===== src/rtl/huff_seq_ctrl.sv =====
// ---------------------------------------------------------------------------
// huff_seq_ctrl
//   Phase sequencer for the Huffman path. A job runs four ordered phases:
//   frequency count, tree build, VLC table build and encode. Each phase is
//   split into ISSUE (one-cycle start pulse), BLANK (the sub-block done is
//   ignored, which masks a stale level left over from the previous run) and
//   WAIT (done is sampled). A per-phase watchdog bounds WAIT. The block also
//   owns the tree-RAM and VLC-read-port selects, so sub-blocks never contend.
//
// Ports
//   clk, rstN                 clock, asynchronous active-low reset
//   job_start, job_abort      job control pulses (abort has priority)
//   freq/tree/vlc/enc_done    level done from each sub-block
//   freq/tree/vlc/enc_start   one-cycle start pulses
//   tree_ram_own [1:0]        0 none, 1 tree builder, 2 vlc_table
//   vlc_rd_own                1 while the encoder drives the VLC read ports
//   phase [2:0]               0 IDLE 1 FREQ 2 TREE 3 VLC 4 ENC 5 FIN 6 ERR
//   job_busy, job_done, job_err, err_phase [2:0], job_cycles [31:0]
// ---------------------------------------------------------------------------
module huff_seq_ctrl #(
    parameter int unsigned      BLANK_CYC = 2,
    parameter int unsigned      TO_W      = 20,
    parameter logic [TO_W-1:0]  TO_MAX    = 20'hFFFFF
) (
    input  logic        clk,
    input  logic        rstN,
    input  logic        job_start,
    input  logic        job_abort,
    input  logic        freq_done,
    input  logic        tree_done,
    input  logic        vlc_done,
    input  logic        enc_done,
    output logic        freq_start,
    output logic        tree_start,
    output logic        vlc_start,
    output logic        enc_start,
    output logic [1:0]  tree_ram_own,
    output logic        vlc_rd_own,
    output logic [2:0]  phase,
    output logic        job_busy,
    output logic        job_done,
    output logic        job_err,
    output logic [2:0]  err_phase,
    output logic [31:0] job_cycles
);

    typedef enum logic [2:0] {
        PH_IDLE = 3'd0,
        PH_FREQ = 3'd1,
        PH_TREE = 3'd2,
        PH_VLC  = 3'd3,
        PH_ENC  = 3'd4,
        PH_FIN  = 3'd5,
        PH_ERR  = 3'd6
    } phase_e;

    typedef enum logic [1:0] {
        SUB_ISSUE = 2'd0,
        SUB_BLANK = 2'd1,
        SUB_WAIT  = 2'd2
    } sub_e;

    localparam int unsigned     BW         = (BLANK_CYC > 1) ? $clog2(BLANK_CYC) : 1;
    localparam logic [BW-1:0]   BLANK_LAST = BW'((BLANK_CYC > 0) ? BLANK_CYC - 1 : 0);

    phase_e            phase_q, phase_d;
    sub_e              sub_q, sub_d;
    logic [BW-1:0]     blank_q, blank_d;
    logic [TO_W-1:0]   wd_q, wd_d;
    logic [31:0]       cyc_q, cyc_d;
    logic [2:0]        err_phase_q, err_phase_d;

    logic              work;
    logic              done_sel;
    logic              timeout_hit;
    logic [TO_W:0]     wd_cur;
    phase_e            phase_next;

    assign work = (phase_q == PH_FREQ) || (phase_q == PH_TREE) ||
                  (phase_q == PH_VLC)  || (phase_q == PH_ENC);

    // wd_q counts completed cycles of the phase (0 in ISSUE), so wd_cur is the
    // cycle number of the current cycle counted from phase entry.
    assign wd_cur      = {1'b0, wd_q} + (TO_W+1)'(1);
    assign timeout_hit = (wd_cur >= {1'b0, TO_MAX});

    always_comb begin
        done_sel   = 1'b0;
        phase_next = PH_IDLE;
        unique case (phase_q)
            PH_FREQ: begin done_sel = freq_done; phase_next = PH_TREE; end
            PH_TREE: begin done_sel = tree_done; phase_next = PH_VLC;  end
            PH_VLC:  begin done_sel = vlc_done;  phase_next = PH_ENC;  end
            PH_ENC:  begin done_sel = enc_done;  phase_next = PH_FIN;  end
            default: begin done_sel = 1'b0;      phase_next = PH_IDLE; end
        endcase
    end

    // NOTE: every signal written here gets a default first, so no path can
    // leave one unassigned and infer a latch.
    always_comb begin
        phase_d     = phase_q;
        sub_d       = sub_q;
        blank_d     = blank_q;
        wd_d        = (wd_q == '1) ? wd_q : wd_q + TO_W'(1);
        cyc_d       = (work && (cyc_q != '1)) ? cyc_q + 32'd1 : cyc_q;
        err_phase_d = err_phase_q;

        if (job_abort) begin
            phase_d = PH_IDLE;
            sub_d   = SUB_ISSUE;
            blank_d = '0;
            wd_d    = '0;
        end else if (!work) begin
            wd_d = '0;
            if (job_start) begin
                phase_d     = PH_FREQ;
                sub_d       = SUB_ISSUE;
                blank_d     = '0;
                err_phase_d = 3'd0;
                cyc_d       = '0;
            end else if (phase_q == PH_FIN) begin
                phase_d = PH_IDLE;
            end
        end else begin
            unique case (sub_q)
                SUB_ISSUE: begin
                    sub_d   = (BLANK_CYC == 0) ? SUB_WAIT : SUB_BLANK;
                    blank_d = '0;
                end
                SUB_BLANK: begin
                    if (blank_q == BLANK_LAST) sub_d = SUB_WAIT;
                    else                       blank_d = blank_q + BW'(1);
                end
                SUB_WAIT: begin
                    // A done arriving in the timeout cycle still advances.
                    if (done_sel) begin
                        phase_d = phase_next;
                        sub_d   = SUB_ISSUE;
                        wd_d    = '0;
                    end else if (timeout_hit) begin
                        phase_d     = PH_ERR;
                        sub_d       = SUB_ISSUE;
                        wd_d        = '0;
                        err_phase_d = phase_q;
                    end
                end
                default: sub_d = SUB_ISSUE;
            endcase
        end
    end

    // NOTE: state registers use non-blocking assignments so every flop
    // samples the pre-edge value of every other flop.
    always_ff @(posedge clk or negedge rstN) begin
        if (!rstN) begin
            phase_q     <= PH_IDLE;
            sub_q       <= SUB_ISSUE;
            blank_q     <= '0;
            wd_q        <= '0;
            cyc_q       <= '0;
            err_phase_q <= 3'd0;
        end else begin
            phase_q     <= phase_d;
            sub_q       <= sub_d;
            blank_q     <= blank_d;
            wd_q        <= wd_d;
            cyc_q       <= cyc_d;
            err_phase_q <= err_phase_d;
        end
    end

    // Outputs decode straight from the registered state: owner selects switch
    // in the ISSUE cycle together with the start pulse, and drop the instant
    // rstN asserts.
    logic issue;
    assign issue = (sub_q == SUB_ISSUE);

    assign freq_start   = (phase_q == PH_FREQ) && issue;
    assign tree_start   = (phase_q == PH_TREE) && issue;
    assign vlc_start    = (phase_q == PH_VLC)  && issue;
    assign enc_start    = (phase_q == PH_ENC)  && issue;
    assign tree_ram_own = (phase_q == PH_TREE) ? 2'd1 :
                          (phase_q == PH_VLC)  ? 2'd2 : 2'd0;
    assign vlc_rd_own   = (phase_q == PH_ENC);
    assign phase        = phase_q;
    assign job_busy     = work;
    assign job_done     = (phase_q == PH_FIN);
    assign job_err      = (phase_q == PH_ERR);
    assign err_phase    = err_phase_q;
    assign job_cycles   = cyc_q;

endmodule


===== config.mk =====
export PLATFORM = ihp-sg13g2
export DESIGN_NAME = huff_seq_ctrl
export DESIGN_NICKNAME = d
export VERILOG_FILES = /design/src/rtl/huff_seq_ctrl.sv
export SDC_FILE = /design/constraint.sdc
export NUM_CORES = 1
export LEC_CHECK = 0
export ABC_AREA = 0
export BUFFER_PORTS_ARGS = -buffer_cell sg13g2_buf_2
export CORE_MARGIN = 35
export CORE_UTILIZATION = 60
export CTS_BUF_LIST = sg13g2_buf_4 sg13g2_buf_8 sg13g2_buf_16
export DETAILED_ROUTE_END_ITERATION = 8
export PLACE_DENSITY = 0.87
export SYNTH_ARGS = -nofsm -noshare
export SYNTH_HDL_FRONTEND = slang
export SYNTH_SLANG_ARGS = --single-unit

===== constraint.sdc =====
create_clock -name clk -period 2.9 [get_ports clk]
set_input_delay 0.58 -clock clk [delete_from_list [all_inputs] [get_ports clk]]
set_output_delay 0.58 -clock clk [all_outputs]
set_load 0.01 [all_outputs]

* After elaboration in Yosys (flattened, before gate mapping) *
Cells that the tools add are included.

word-level totals
  bits in registers = 61
  bits of input ports = 8
  output and inout port bits = 48
  logic and storage cells = 84

cells by class
  add/subtract/negate cells = 4
  magnitude comparators = 1
  equal/unequal tests = 18
  mux-type cells = 38
  bitwise gates (word level) = 1
  reduce and logical (&&, ||, !) cells = 16

operators with widths
  cell                   count
  $mux 32                4
  $mux 20                6
  $mux 3                 12
  $add 32x1->32 const B  1
  $ne 32x32->1 const B   1
  $add 20x1->21 const B  1
  $ge 21x20->1 const B   1
  $add 20x1->20 const B  1
  $eq 20x20->1 const B   1
  $mux 2                 8
  $pmux 3 s4             1
  $eq 3x3->1 const B     3
  $ne 4x2->1 const B     2
  $eq 3x2->1 const B     2
  $pmux 2 s3             1
  $reduce_and 3->1       2
  $logic_and 1x1->1      5
  $ne 5x5->1 const B     1
  $reduce_and 5->1       1
  $mux 1                 4
  $ne 2x1->1 const B     2
  $ne 4x4->1 const B     1
  $pmux 1 s4             1
  $reduce_bool 4->1      1
  other kinds (13)       15

* Logic depth before layout (Yosys ltp) *
Gate-level depths: netlist of run 1.

  depth in word-level cells = 9
  mapped depth = 9
  gate-level depth less buffers = 6

* Worst setup path before layout of run 1 *
OpenSTA, ideal clock, no wires.

  path type = register to register
  from = reg cyc_q[11], in the netlist job_cycles[11]
  to = reg cyc_q[30], in the netlist job_cycles[30]
  library setup time = 122 ps
  arrival = 1,327 ps
  data required time = 2,778 ps
  path slack = 1,451 ps
  cell stages (with the launch flop) = 7
  buffers on the path = 0
  clock period less this slack = 1,449 ps
  path through = dfrbpq_1 -> and4_2 -> nand4_1 -> nand3b_1 -> or2_1 -> nor3_2 -> mux2_1

on the way
  word-level cells in the longest chain between the ends = 6
  elaborated cells between the ends (all ways) = 7
  those cells by class = add/sub: 1; eq/ne: 1; mux: 4; reduce/logical: 1

ends and longest elaborated chain
  element                                                RTL line  source
  start: declaration                                     70        logic [31:0] cyc_q, cyc_d;
  start signal: assignment                               168       cyc_q <= cyc_d;
  branches (longest 2 deep; another with $add 32x1->32)  n/a
  $mux 32 *                                              106       cyc_d = (work && (cyc_q != '1)) ? cyc_q + 32'd1 : cyc_q;
  $mux 32                                                116       if (job_start) begin
  $mux 32                                                114       end else if (!work) begin
  $mux 32 *                                              109       if (job_abort) begin
  via cyc_d[30]                                          70

Mark *: on every way through the listed nets, which the timed path passes.
A chain may end at the register's enable or synchronous reset.

* Worst setup path after layout of run 1 *
  from = reg phase_q[1], in the netlist phase[1]
  to = out job_busy

on the way
  word-level cells in the longest chain between the ends = 4
  elaborated cells between the ends (all ways) = 7
  those cells by class = eq/ne: 4; reduce/logical: 3

ends and longest elaborated chain
  element                                          RTL line  source
  start: declaration                               66        phase_e phase_q, phase_d;
  start signal: assignment                         164       phase_q <= phase_d;
  $eq 3x1->1 / $eq 3x2->1 (equally long branches)  79        assign work = (phase_q == PH_FREQ) || (phase_q == PH_TREE) ||
  $logic_or 1x1->1 (2 in series)                   79
  $logic_or 1x1->1 *                               80        (phase_q == PH_VLC) || (phase_q == PH_ENC);
  end: declaration                                 40        output logic job_busy,

Mark *: on every way between the ends. The rest lies on a longest branch, timed or not.

==> results.txt, run 1 <==
----------------------------------------------------
[Timing]
  Slew Limit Headroom ... 79.1%
  Worst-margin pin slew ... around 0.52 ns
  Pins Over Slew Limit ... 0
  Setup TNS Final ... 0 ns
  Pins over their fanout limit ... 1
  Hold WS ... 0.312 ns
  Minimum period implied by the final worst setup slack ... between 2 and 2.5 ns
  Final Setup Violations ... 0
  Crit share post-route ... 72.9%
  Clock skew after layout ... 0.00897 ns
  Setup WS post-layout ... ~0.8 ns
  Highest attainable clock frequency ... 473 MHz
  Setup repair after global routing missed its margin ... no
  Endpoints failing hold ... 0

[Clock tree]
  Buffer levels on the longest clock path ... 2
  Inserted Clock Buffers ... 17
  Number of instances resized during post-cts repair ... 0
  Clock root buffer master ... buf_4
  Count of hold buffers inserted by post-cts repair ... 0
  Number of H-tree levels ... 4
  Clock tree from TritonCTS ... done
  Sink Count ... 61
  Number of buffers inserted by post-CTS setup repair ... 0
  Clock-pin slew reported for the worst setup and hold paths after clock tree synthesis ... roughly 0.030 ns
  Clock insertion delay at the later pin of the skew report ... 0.45 ns

[Routing]
  Number of design-rule violations left by the first detailed-router iteration ... approximately 180
  Post-detailed-route count of antenna-violating nets ... 0
  Average via count per standard cell ... 6.61
  Average wire per cell in the routed design ... between 20 and 30 µm
  Number of design rule violations left after detail routing ... 0
  Post-detailed-routing wire length ... ~13 mm
  Total via count in the routed design ... 3,128
  First-pass iteration count of the detailed router ... 4

[Floorplan]
  Core area ... around 10,000 µm²
  DIE AREA ... 29,600 µm²
  Placement row count ... 26
  Initial core utilization ... between 60% and 70%
  Die width ... 172 µm
  Total number of tap cells ... 0
  Vertical die dimension ... between 150 and 200 µm
  Io pins ... 56

[Critical path]
  Arrival time of the worst setup path ... 1.53 ns
  Crit Path Class ... register to output port
  Required @ worst endpoint ... 2.32 ns
  Kind of cell adding the most delay to the critical path ... buffers and inverters
  Startpoint types ... register
  Worst stage delay on the critical path ... 0.29 ns
  Slowest CP cell ... o21ai_1
  Endpoint class of the critical path ... output port
  CP max FO ... 8
  WP buf/inv ... 2
  Worst-path cell chain ... buf_1, o21ai_1, and2_1, buf_2

[Yosys]
  Average footprint of a synthesized cell ... 16.2 µm²
  Library cells used by synthesis ... 33
  Area fraction of the dominant cell type after synthesis ... 47.9%
  Sequential-to-total area share from yosys stat ... approximately 48%
  Top cells by area in the synthesized netlist ... dfrbpq_1 48%, xnor2_1 5.3%, nor2_1 5.0%
  Syn. warnings ... 1
  Commonest register cell after synthesis ... dfrbpq_1
  Synthesis-stage register bit count ... 61
  Post-synthesis cell count ... 386
  Leading area contributor after synthesis ... dfrbpq_1
  Netlist area before placement ... 6240 µm²
  Top post-synthesis cells by count ... 61 x dfrbpq_1, 43 x nor2_1, 29 x a21oi_1, 23 x nor3_1, 23 x xnor2_1
  Library cell with the highest instance count after synthesis ... dfrbpq_1
  Net count after synthesis ... 394

[Power and ir drop]
  Total Power ... 2.81 mW
  Maximum resistive drop on vdd ... 6.20 mV
  Lkg Pwr ... 207 nW
  Power density relative to cell area ... 371 nW/µm²

[Finish]
  Number of nets at the end of the flow ... 480
  Share of the core filled with cells in the final layout ... about three quarters
  Design area ... 7560 µm²
  Fraction of final layout cells with drive strength greater than 1 ... 17.8%
  Area added between synthesis and finish ... 21.0%
  Count of placed standard cells in the final layout, fillers left out ... 473
  Number of diodes ... 0
  Filler instances ... slightly above 400

[Placement]
  # port buffers ... 55
  Worst setup timing slack at the placement stage ... 0.957 ns
  Gpl congestion ... 0.540
  Detail Placement HPWL ... 9.70 mm
  Instance area after placement ... 6800 µm²
  Cell Count Post-Placement ... ~450

[Global route]
  GRT Util Overall ... 5.99%
  First-pass GRT wire length ... 20.0 mm
  Initial antenna violation count ... 0
  Vias in the first global route ... between 3,000 and 4,000
  Largest net degree at the start of global routing ... 17
  Overflow left after global routing ... 0

[Outcome]
  Violated checks ... max-fanout violations
  Status ... finished, violations left

[Run]
  MaxCap Viol Count ... 0

[Hold path]
  Type of the tightest min-delay check ... primary input to register

----------------------------------------------------
-- routing by layer --
| metal | part of all wire [%] | global-route usage (%) | vias to the layer above | wire length, µm |
|---|---|---|---|---|
| Metal1 | - | - | 1565 | - |
| Metal5 | 0 | 0 | - | 0 |
| Metal2 | 52 | 15.5 | 1466 | 6780 |
| Metal3 | 42 | 8.91 | 97 | 5480 |
| Metal4 | 5.3 | 0.334 | 0 | 685 |
-- sequential cells by signal, indices dropped and copies added (netlist names) --
signal      count
err_phase       3
wd_q           20
sub_q           2
phase           3
job_cycles     32
blank_q         1
-- area by class of cell --
cell class / count / area [µm²] / share of cell area (%)
multi-input combinational: 289 / 3000 / 39.7
sequential: 61 / 2990 / 39.6
clock buffer: 17 / 740 / 9.80
timing repair buffer: 83 / 702 / 9.29
inverter: 20 / 109 / 1.44
clock inverter: 3 / 16.3 / 0.216
-- layout by cell type, fill, tap and decap left out, drive strengths merged, types with 8 or more instances in the layout --
master,Yosys,routed
o21ai,10,10
nand4,10,10
nor4,12,12
nor2,43,43
xnor2,23,23
nand3,19,19
buf,16,100
inv,20,23
and4,8,8
nor3,29,29
a21oi,29,29
dfrbpq,61,61
and2,14,14
nand2,22,22
xor2,13,13
a21o,9,9
-- worst paths after layout --
kind | start | endpoint | slack [ns] | depth (start not counted)
min in group asynchronous | rstN | job_cycles[18] | 0.38 | 1
max in group asynchronous | rstN | phase[2] | 1.81 | 4
worst max-delay path | phase[1] | job_busy | 0.79 | 4
worst max register to register | wd_q[10] | wd_q[3] | 0.88 | 8
worst min-delay path | job_abort | sub_q[0] | 0.31 | 2
worst min register to register | err_phase[0] | err_phase[0] | 0.31 | 2
-- logic make-up after synthesis --
kind of cell              count (synthesis)  share of synthesized area, %
and+or+nand+nor                         194                          29.9
DFF                                      61                          47.9
AOI/OAI and AO/OA                        57                          9.18
xor gates and xnor gates                 36                          8.37
buffers and inverters                    36                          4.07
muxes                                     2                         0.610
-- report_power, final --
group          switching, mW  total, mW  internal [mW]
Sequential            0.0536       1.29           1.24
Combinational          0.219      0.363          0.144
Clock                  0.303       1.15          0.844
(Power assumes the default switching activity.)
==> run 2: changes to the inputs <==
Settings changed: CORE_UTILIZATION 60 to 57, PLACE_DENSITY 0.87 to 0.83.
Clock period 2.9 ns to 2.1 ns, I/O delays scaled along.
==> run 2 against run 1 <==
Against the previous run:
- non-clock buffer count grew 1
- cell area hardly changed
- largest cell class unchanged
- register-to-register slack worse by 0.53 ns
- clock skew is 0.0013 ns lower
- the flow still finishes with violations (max-fanout violations)
- utilization shrank 1.7 points
- global-route usage down 0.32 points
==> results.txt, run 2 (synthesis gave the netlist of run 1 again) <==
----------------------------------------------------
[Outcome]
  Status ... finished, violations left (unchanged)
  Violated checks ... max-fanout violations (unchanged)

[Clock tree]
  Number of buffers inserted by post-CTS setup repair ... 0 (unchanged)
  Clock-pin slew reported for the worst setup and hold paths after clock tree synthesis ... 0.03 ns (about the same)
  Inserted Clock Buffers ... 17 (unchanged)
  Count of hold buffers inserted by post-cts repair ... 0 (unchanged)
  Buffer levels on the longest clock path ... 2 (unchanged)
  Clock tree from TritonCTS ... done (unchanged)
  Clock root buffer master ... buf_4 (unchanged)
  Number of instances resized during post-cts repair ... 0 (unchanged)
  Number of H-tree levels ... 4 (unchanged)
  Sink Count ... 61 (unchanged)
  Clock insertion delay at the later pin of the skew report ... 0.45 ns (about the same)

[Timing]
  Slew Limit Headroom ... 82.6% (was 79.1%)
  Minimum period implied by the final worst setup slack ... approximately 1.8 ns
  Pins over their fanout limit ... 1 (unchanged)
  Clock skew after layout ... 0.00764 ns (was 0.00897 ns)
  Crit share post-route ... 86.8%
  Worst-margin pin slew ... 0.437 ns (was 0.524 ns)
  Setup repair after global routing missed its margin ... no (unchanged)
  Setup TNS Final ... 0 ns (unchanged)
  Final Setup Violations ... 0 (unchanged)
  Highest attainable clock frequency ... 549 MHz
  Hold WS ... 0.149 ns (was 0.312 ns)
  Pins Over Slew Limit ... 0 (unchanged)
  Endpoints failing hold ... 0 (unchanged)

[Floorplan]
  Vertical die dimension ... 175 µm (was 172 µm)
  DIE AREA ... 30,500 µm² (was 29,600 µm²)
  Io pins ... 56 (unchanged)
  Core area ... 10,200 µm² (was 10,000 µm²)
  Initial core utilization ... 61.0% (was 62.4%)
  Placement row count ... 26 (unchanged)
  Total number of tap cells ... 0 (unchanged)
  Die width ... 175 µm (was 172 µm)

[Critical path]
  Required @ worst endpoint ... 1.68 ns (was 2.32 ns)
  Arrival time of the worst setup path ... 1.40 ns (was 1.53 ns)
  Worst path depth ... 5 (was 4)
  Cell with the most instances on the worst path ... buf_1
  Crit Path Class ... register to output port (unchanged)
  Slowest CP cell ... dfrbpq_1 (was o21ai_1)
  Worst-path cell chain ... buf_1, buf_1, nand2b_1, nor4_1, buf_2 (was buf_1, o21ai_1, and2_1, buf_2)
  WP buf/inv ... 3 (was 2)
  Endpoint class of the critical path ... output port (unchanged)
  Startpoint types ... register (unchanged)
  Kind of cell adding the most delay to the critical path ... buffers and inverters (unchanged)
  Worst stage delay on the critical path ... 0.19 ns (was 0.29 ns)
  CP max FO ... 8 (unchanged)
  Depth of the worst register-to-register path ... 7 (was 8)

[Routing]
  Average via count per standard cell ... 6.43 (was 6.61)
  Total via count in the routed design ... 3,047 (was 3,128)
  Average wire per cell in the routed design ... 26.7 µm (was 27.4 µm)
  Number of design-rule violations left by the first detailed-router iteration ... 185 (was 177)
  First-pass iteration count of the detailed router ... 4 (unchanged)
  Post-detailed-route count of antenna-violating nets ... 0 (unchanged)
  Post-detailed-routing wire length ... 12.6 mm (was 12.9 mm)
  Number of design rule violations left after detail routing ... 0 (unchanged)

[Power and ir drop]
  Maximum resistive drop on vdd ... 6.33 mV (was 6.20 mV)
  Cell-internal power ... 3.08 mW (was 2.23 mW)
  Clock group share of total power ... 40.7% (was 40.9%)
  Comb power frac ... 12.9% (about the same)
  Sw frac ... 20.3% (was 20.5%)
  Total Power ... 3.86 mW (was 2.81 mW)
  Net switching component of the power ... 0.782 mW (was 0.576 mW)
  Power density relative to cell area ... 510 nW/µm² (was 371 nW/µm²)
  Power share of the sequential group ... 46.4% (was 46.1%)
  Lkg Pwr ... 222 nW (was 207 nW)

[Global route]
  Overflow left after global routing ... 0 (unchanged)
  Largest net degree at the start of global routing ... 17 (unchanged)
  GRT Util Overall ... 5.67% (was 5.99%)
  First-pass GRT wire length ... 20.0 mm (about the same)
  Vias in the first global route ... 3,085 (was 3,114)
  Initial antenna violation count ... 0 (unchanged)

[Finish]
  Fraction of final layout cells with drive strength greater than 1 ... 17.7% (was 17.8%)
  Most frequent cells in the layout ... 61 x dfrbpq_1, 55 x buf_2, 43 x nor2_1 (unchanged)
  Leading cell type in the layout, fill and taps excluded ... dfrbpq_1 (unchanged)
  Number of nets at the end of the flow ... 481 (was 480)
  Area added between synthesis and finish ... 21.2% (was 21.0%)
  Count of placed standard cells in the final layout, fillers left out ... 474 (was 473)
  Filler instances ... 437 (was 411)
  Design area ... 7560 µm² (about the same)
  Number of diodes ... 0 (unchanged)
  Number of flip-flops in the largest register ... 32 (unchanged)

[Hold path]
  Type of the tightest min-delay check ... primary input to register (unchanged)
  Count of cells along the worst hold path ... 2 (unchanged)

[Placement]
  # port buffers ... 55 (unchanged)
  Gpl congestion ... 0.555 (was 0.540)
  Cell Count Post-Placement ... 454 (was 453)
  Instance area after placement ... 6810 µm² (was 6800 µm²)
  Detail Placement HPWL ... 9.60 mm (was 9.70 mm)

[Run]
  MaxCap Viol Count ... 0 (unchanged)

----------------------------------------------------
-- run 2: cell count changes in the layout (fill, tap and decap cells not counted) --
cell,change
buf_1,+1
-- run 2: power groups by stage --
| stage | sequential (mW) | combinational, mW | clock, mW |
|---|---|---|---|
| after detailed placement | 1.80 | 0.496 | 0 |
| after global routing | 1.80 | 0.558 | 1.65 |
| after CTS | 1.79 | 0.503 | 1.60 |
| final | 1.79 | 0.500 | 1.57 |
| after floorplan | 1.79 | 0.330 | 0 |
| after global placement | 1.80 | 0.481 | 0 |
-- run 2: through the flow --
step | setup slack, ns | util (%)
floorplan | 0.651 | -
global placement | 0.413 | 66.5
detailed placement | 0.356 | 66.5
CTS | 0.254 | 73.9
global route | 0.148 | 73.9
finish | 0.278 | 73.9
-- run 2: worst paths after layout --
kind / from / to / slack (ns)
worst min register to register: err_phase[0] / err_phase[0] / 0.31
min in group asynchronous: rstN / job_cycles[16] / 0.16
max in group asynchronous: rstN / wd_q[3] / 1.40
worst max register to register: wd_q[2] / wd_q[13] / 0.35
worst max-delay path: phase[2] / tree_start / 0.28
worst min-delay path: job_abort / sub_q[0] / 0.15
-- run 2: final cells by class --
| cell class | instances | area [µm²] | area share [%] |
|---|---|---|---|
| flip-flops and latches | 61 | 2990 | 39.5 |
| multi-input cells | 289 | 3000 | 39.7 |
| repair buffers | 84 | 709 | 9.38 |
| inverters | 20 | 109 | 1.44 |
| clock inverters | 3 | 16.3 | 0.216 |
| clock buffers | 17 | 740 | 9.79 |
-- run 2: metal layers --
layer	vias to the layer above	part of all wire, %	wire length [µm]	global-route usage (%)
Metal4	6	4.8	606	0
Metal2	1372	51	6480	14.6
Metal5	-	0.53	67	0
Metal3	103	43	5490	8.70
Metal1	1566	-	-	-
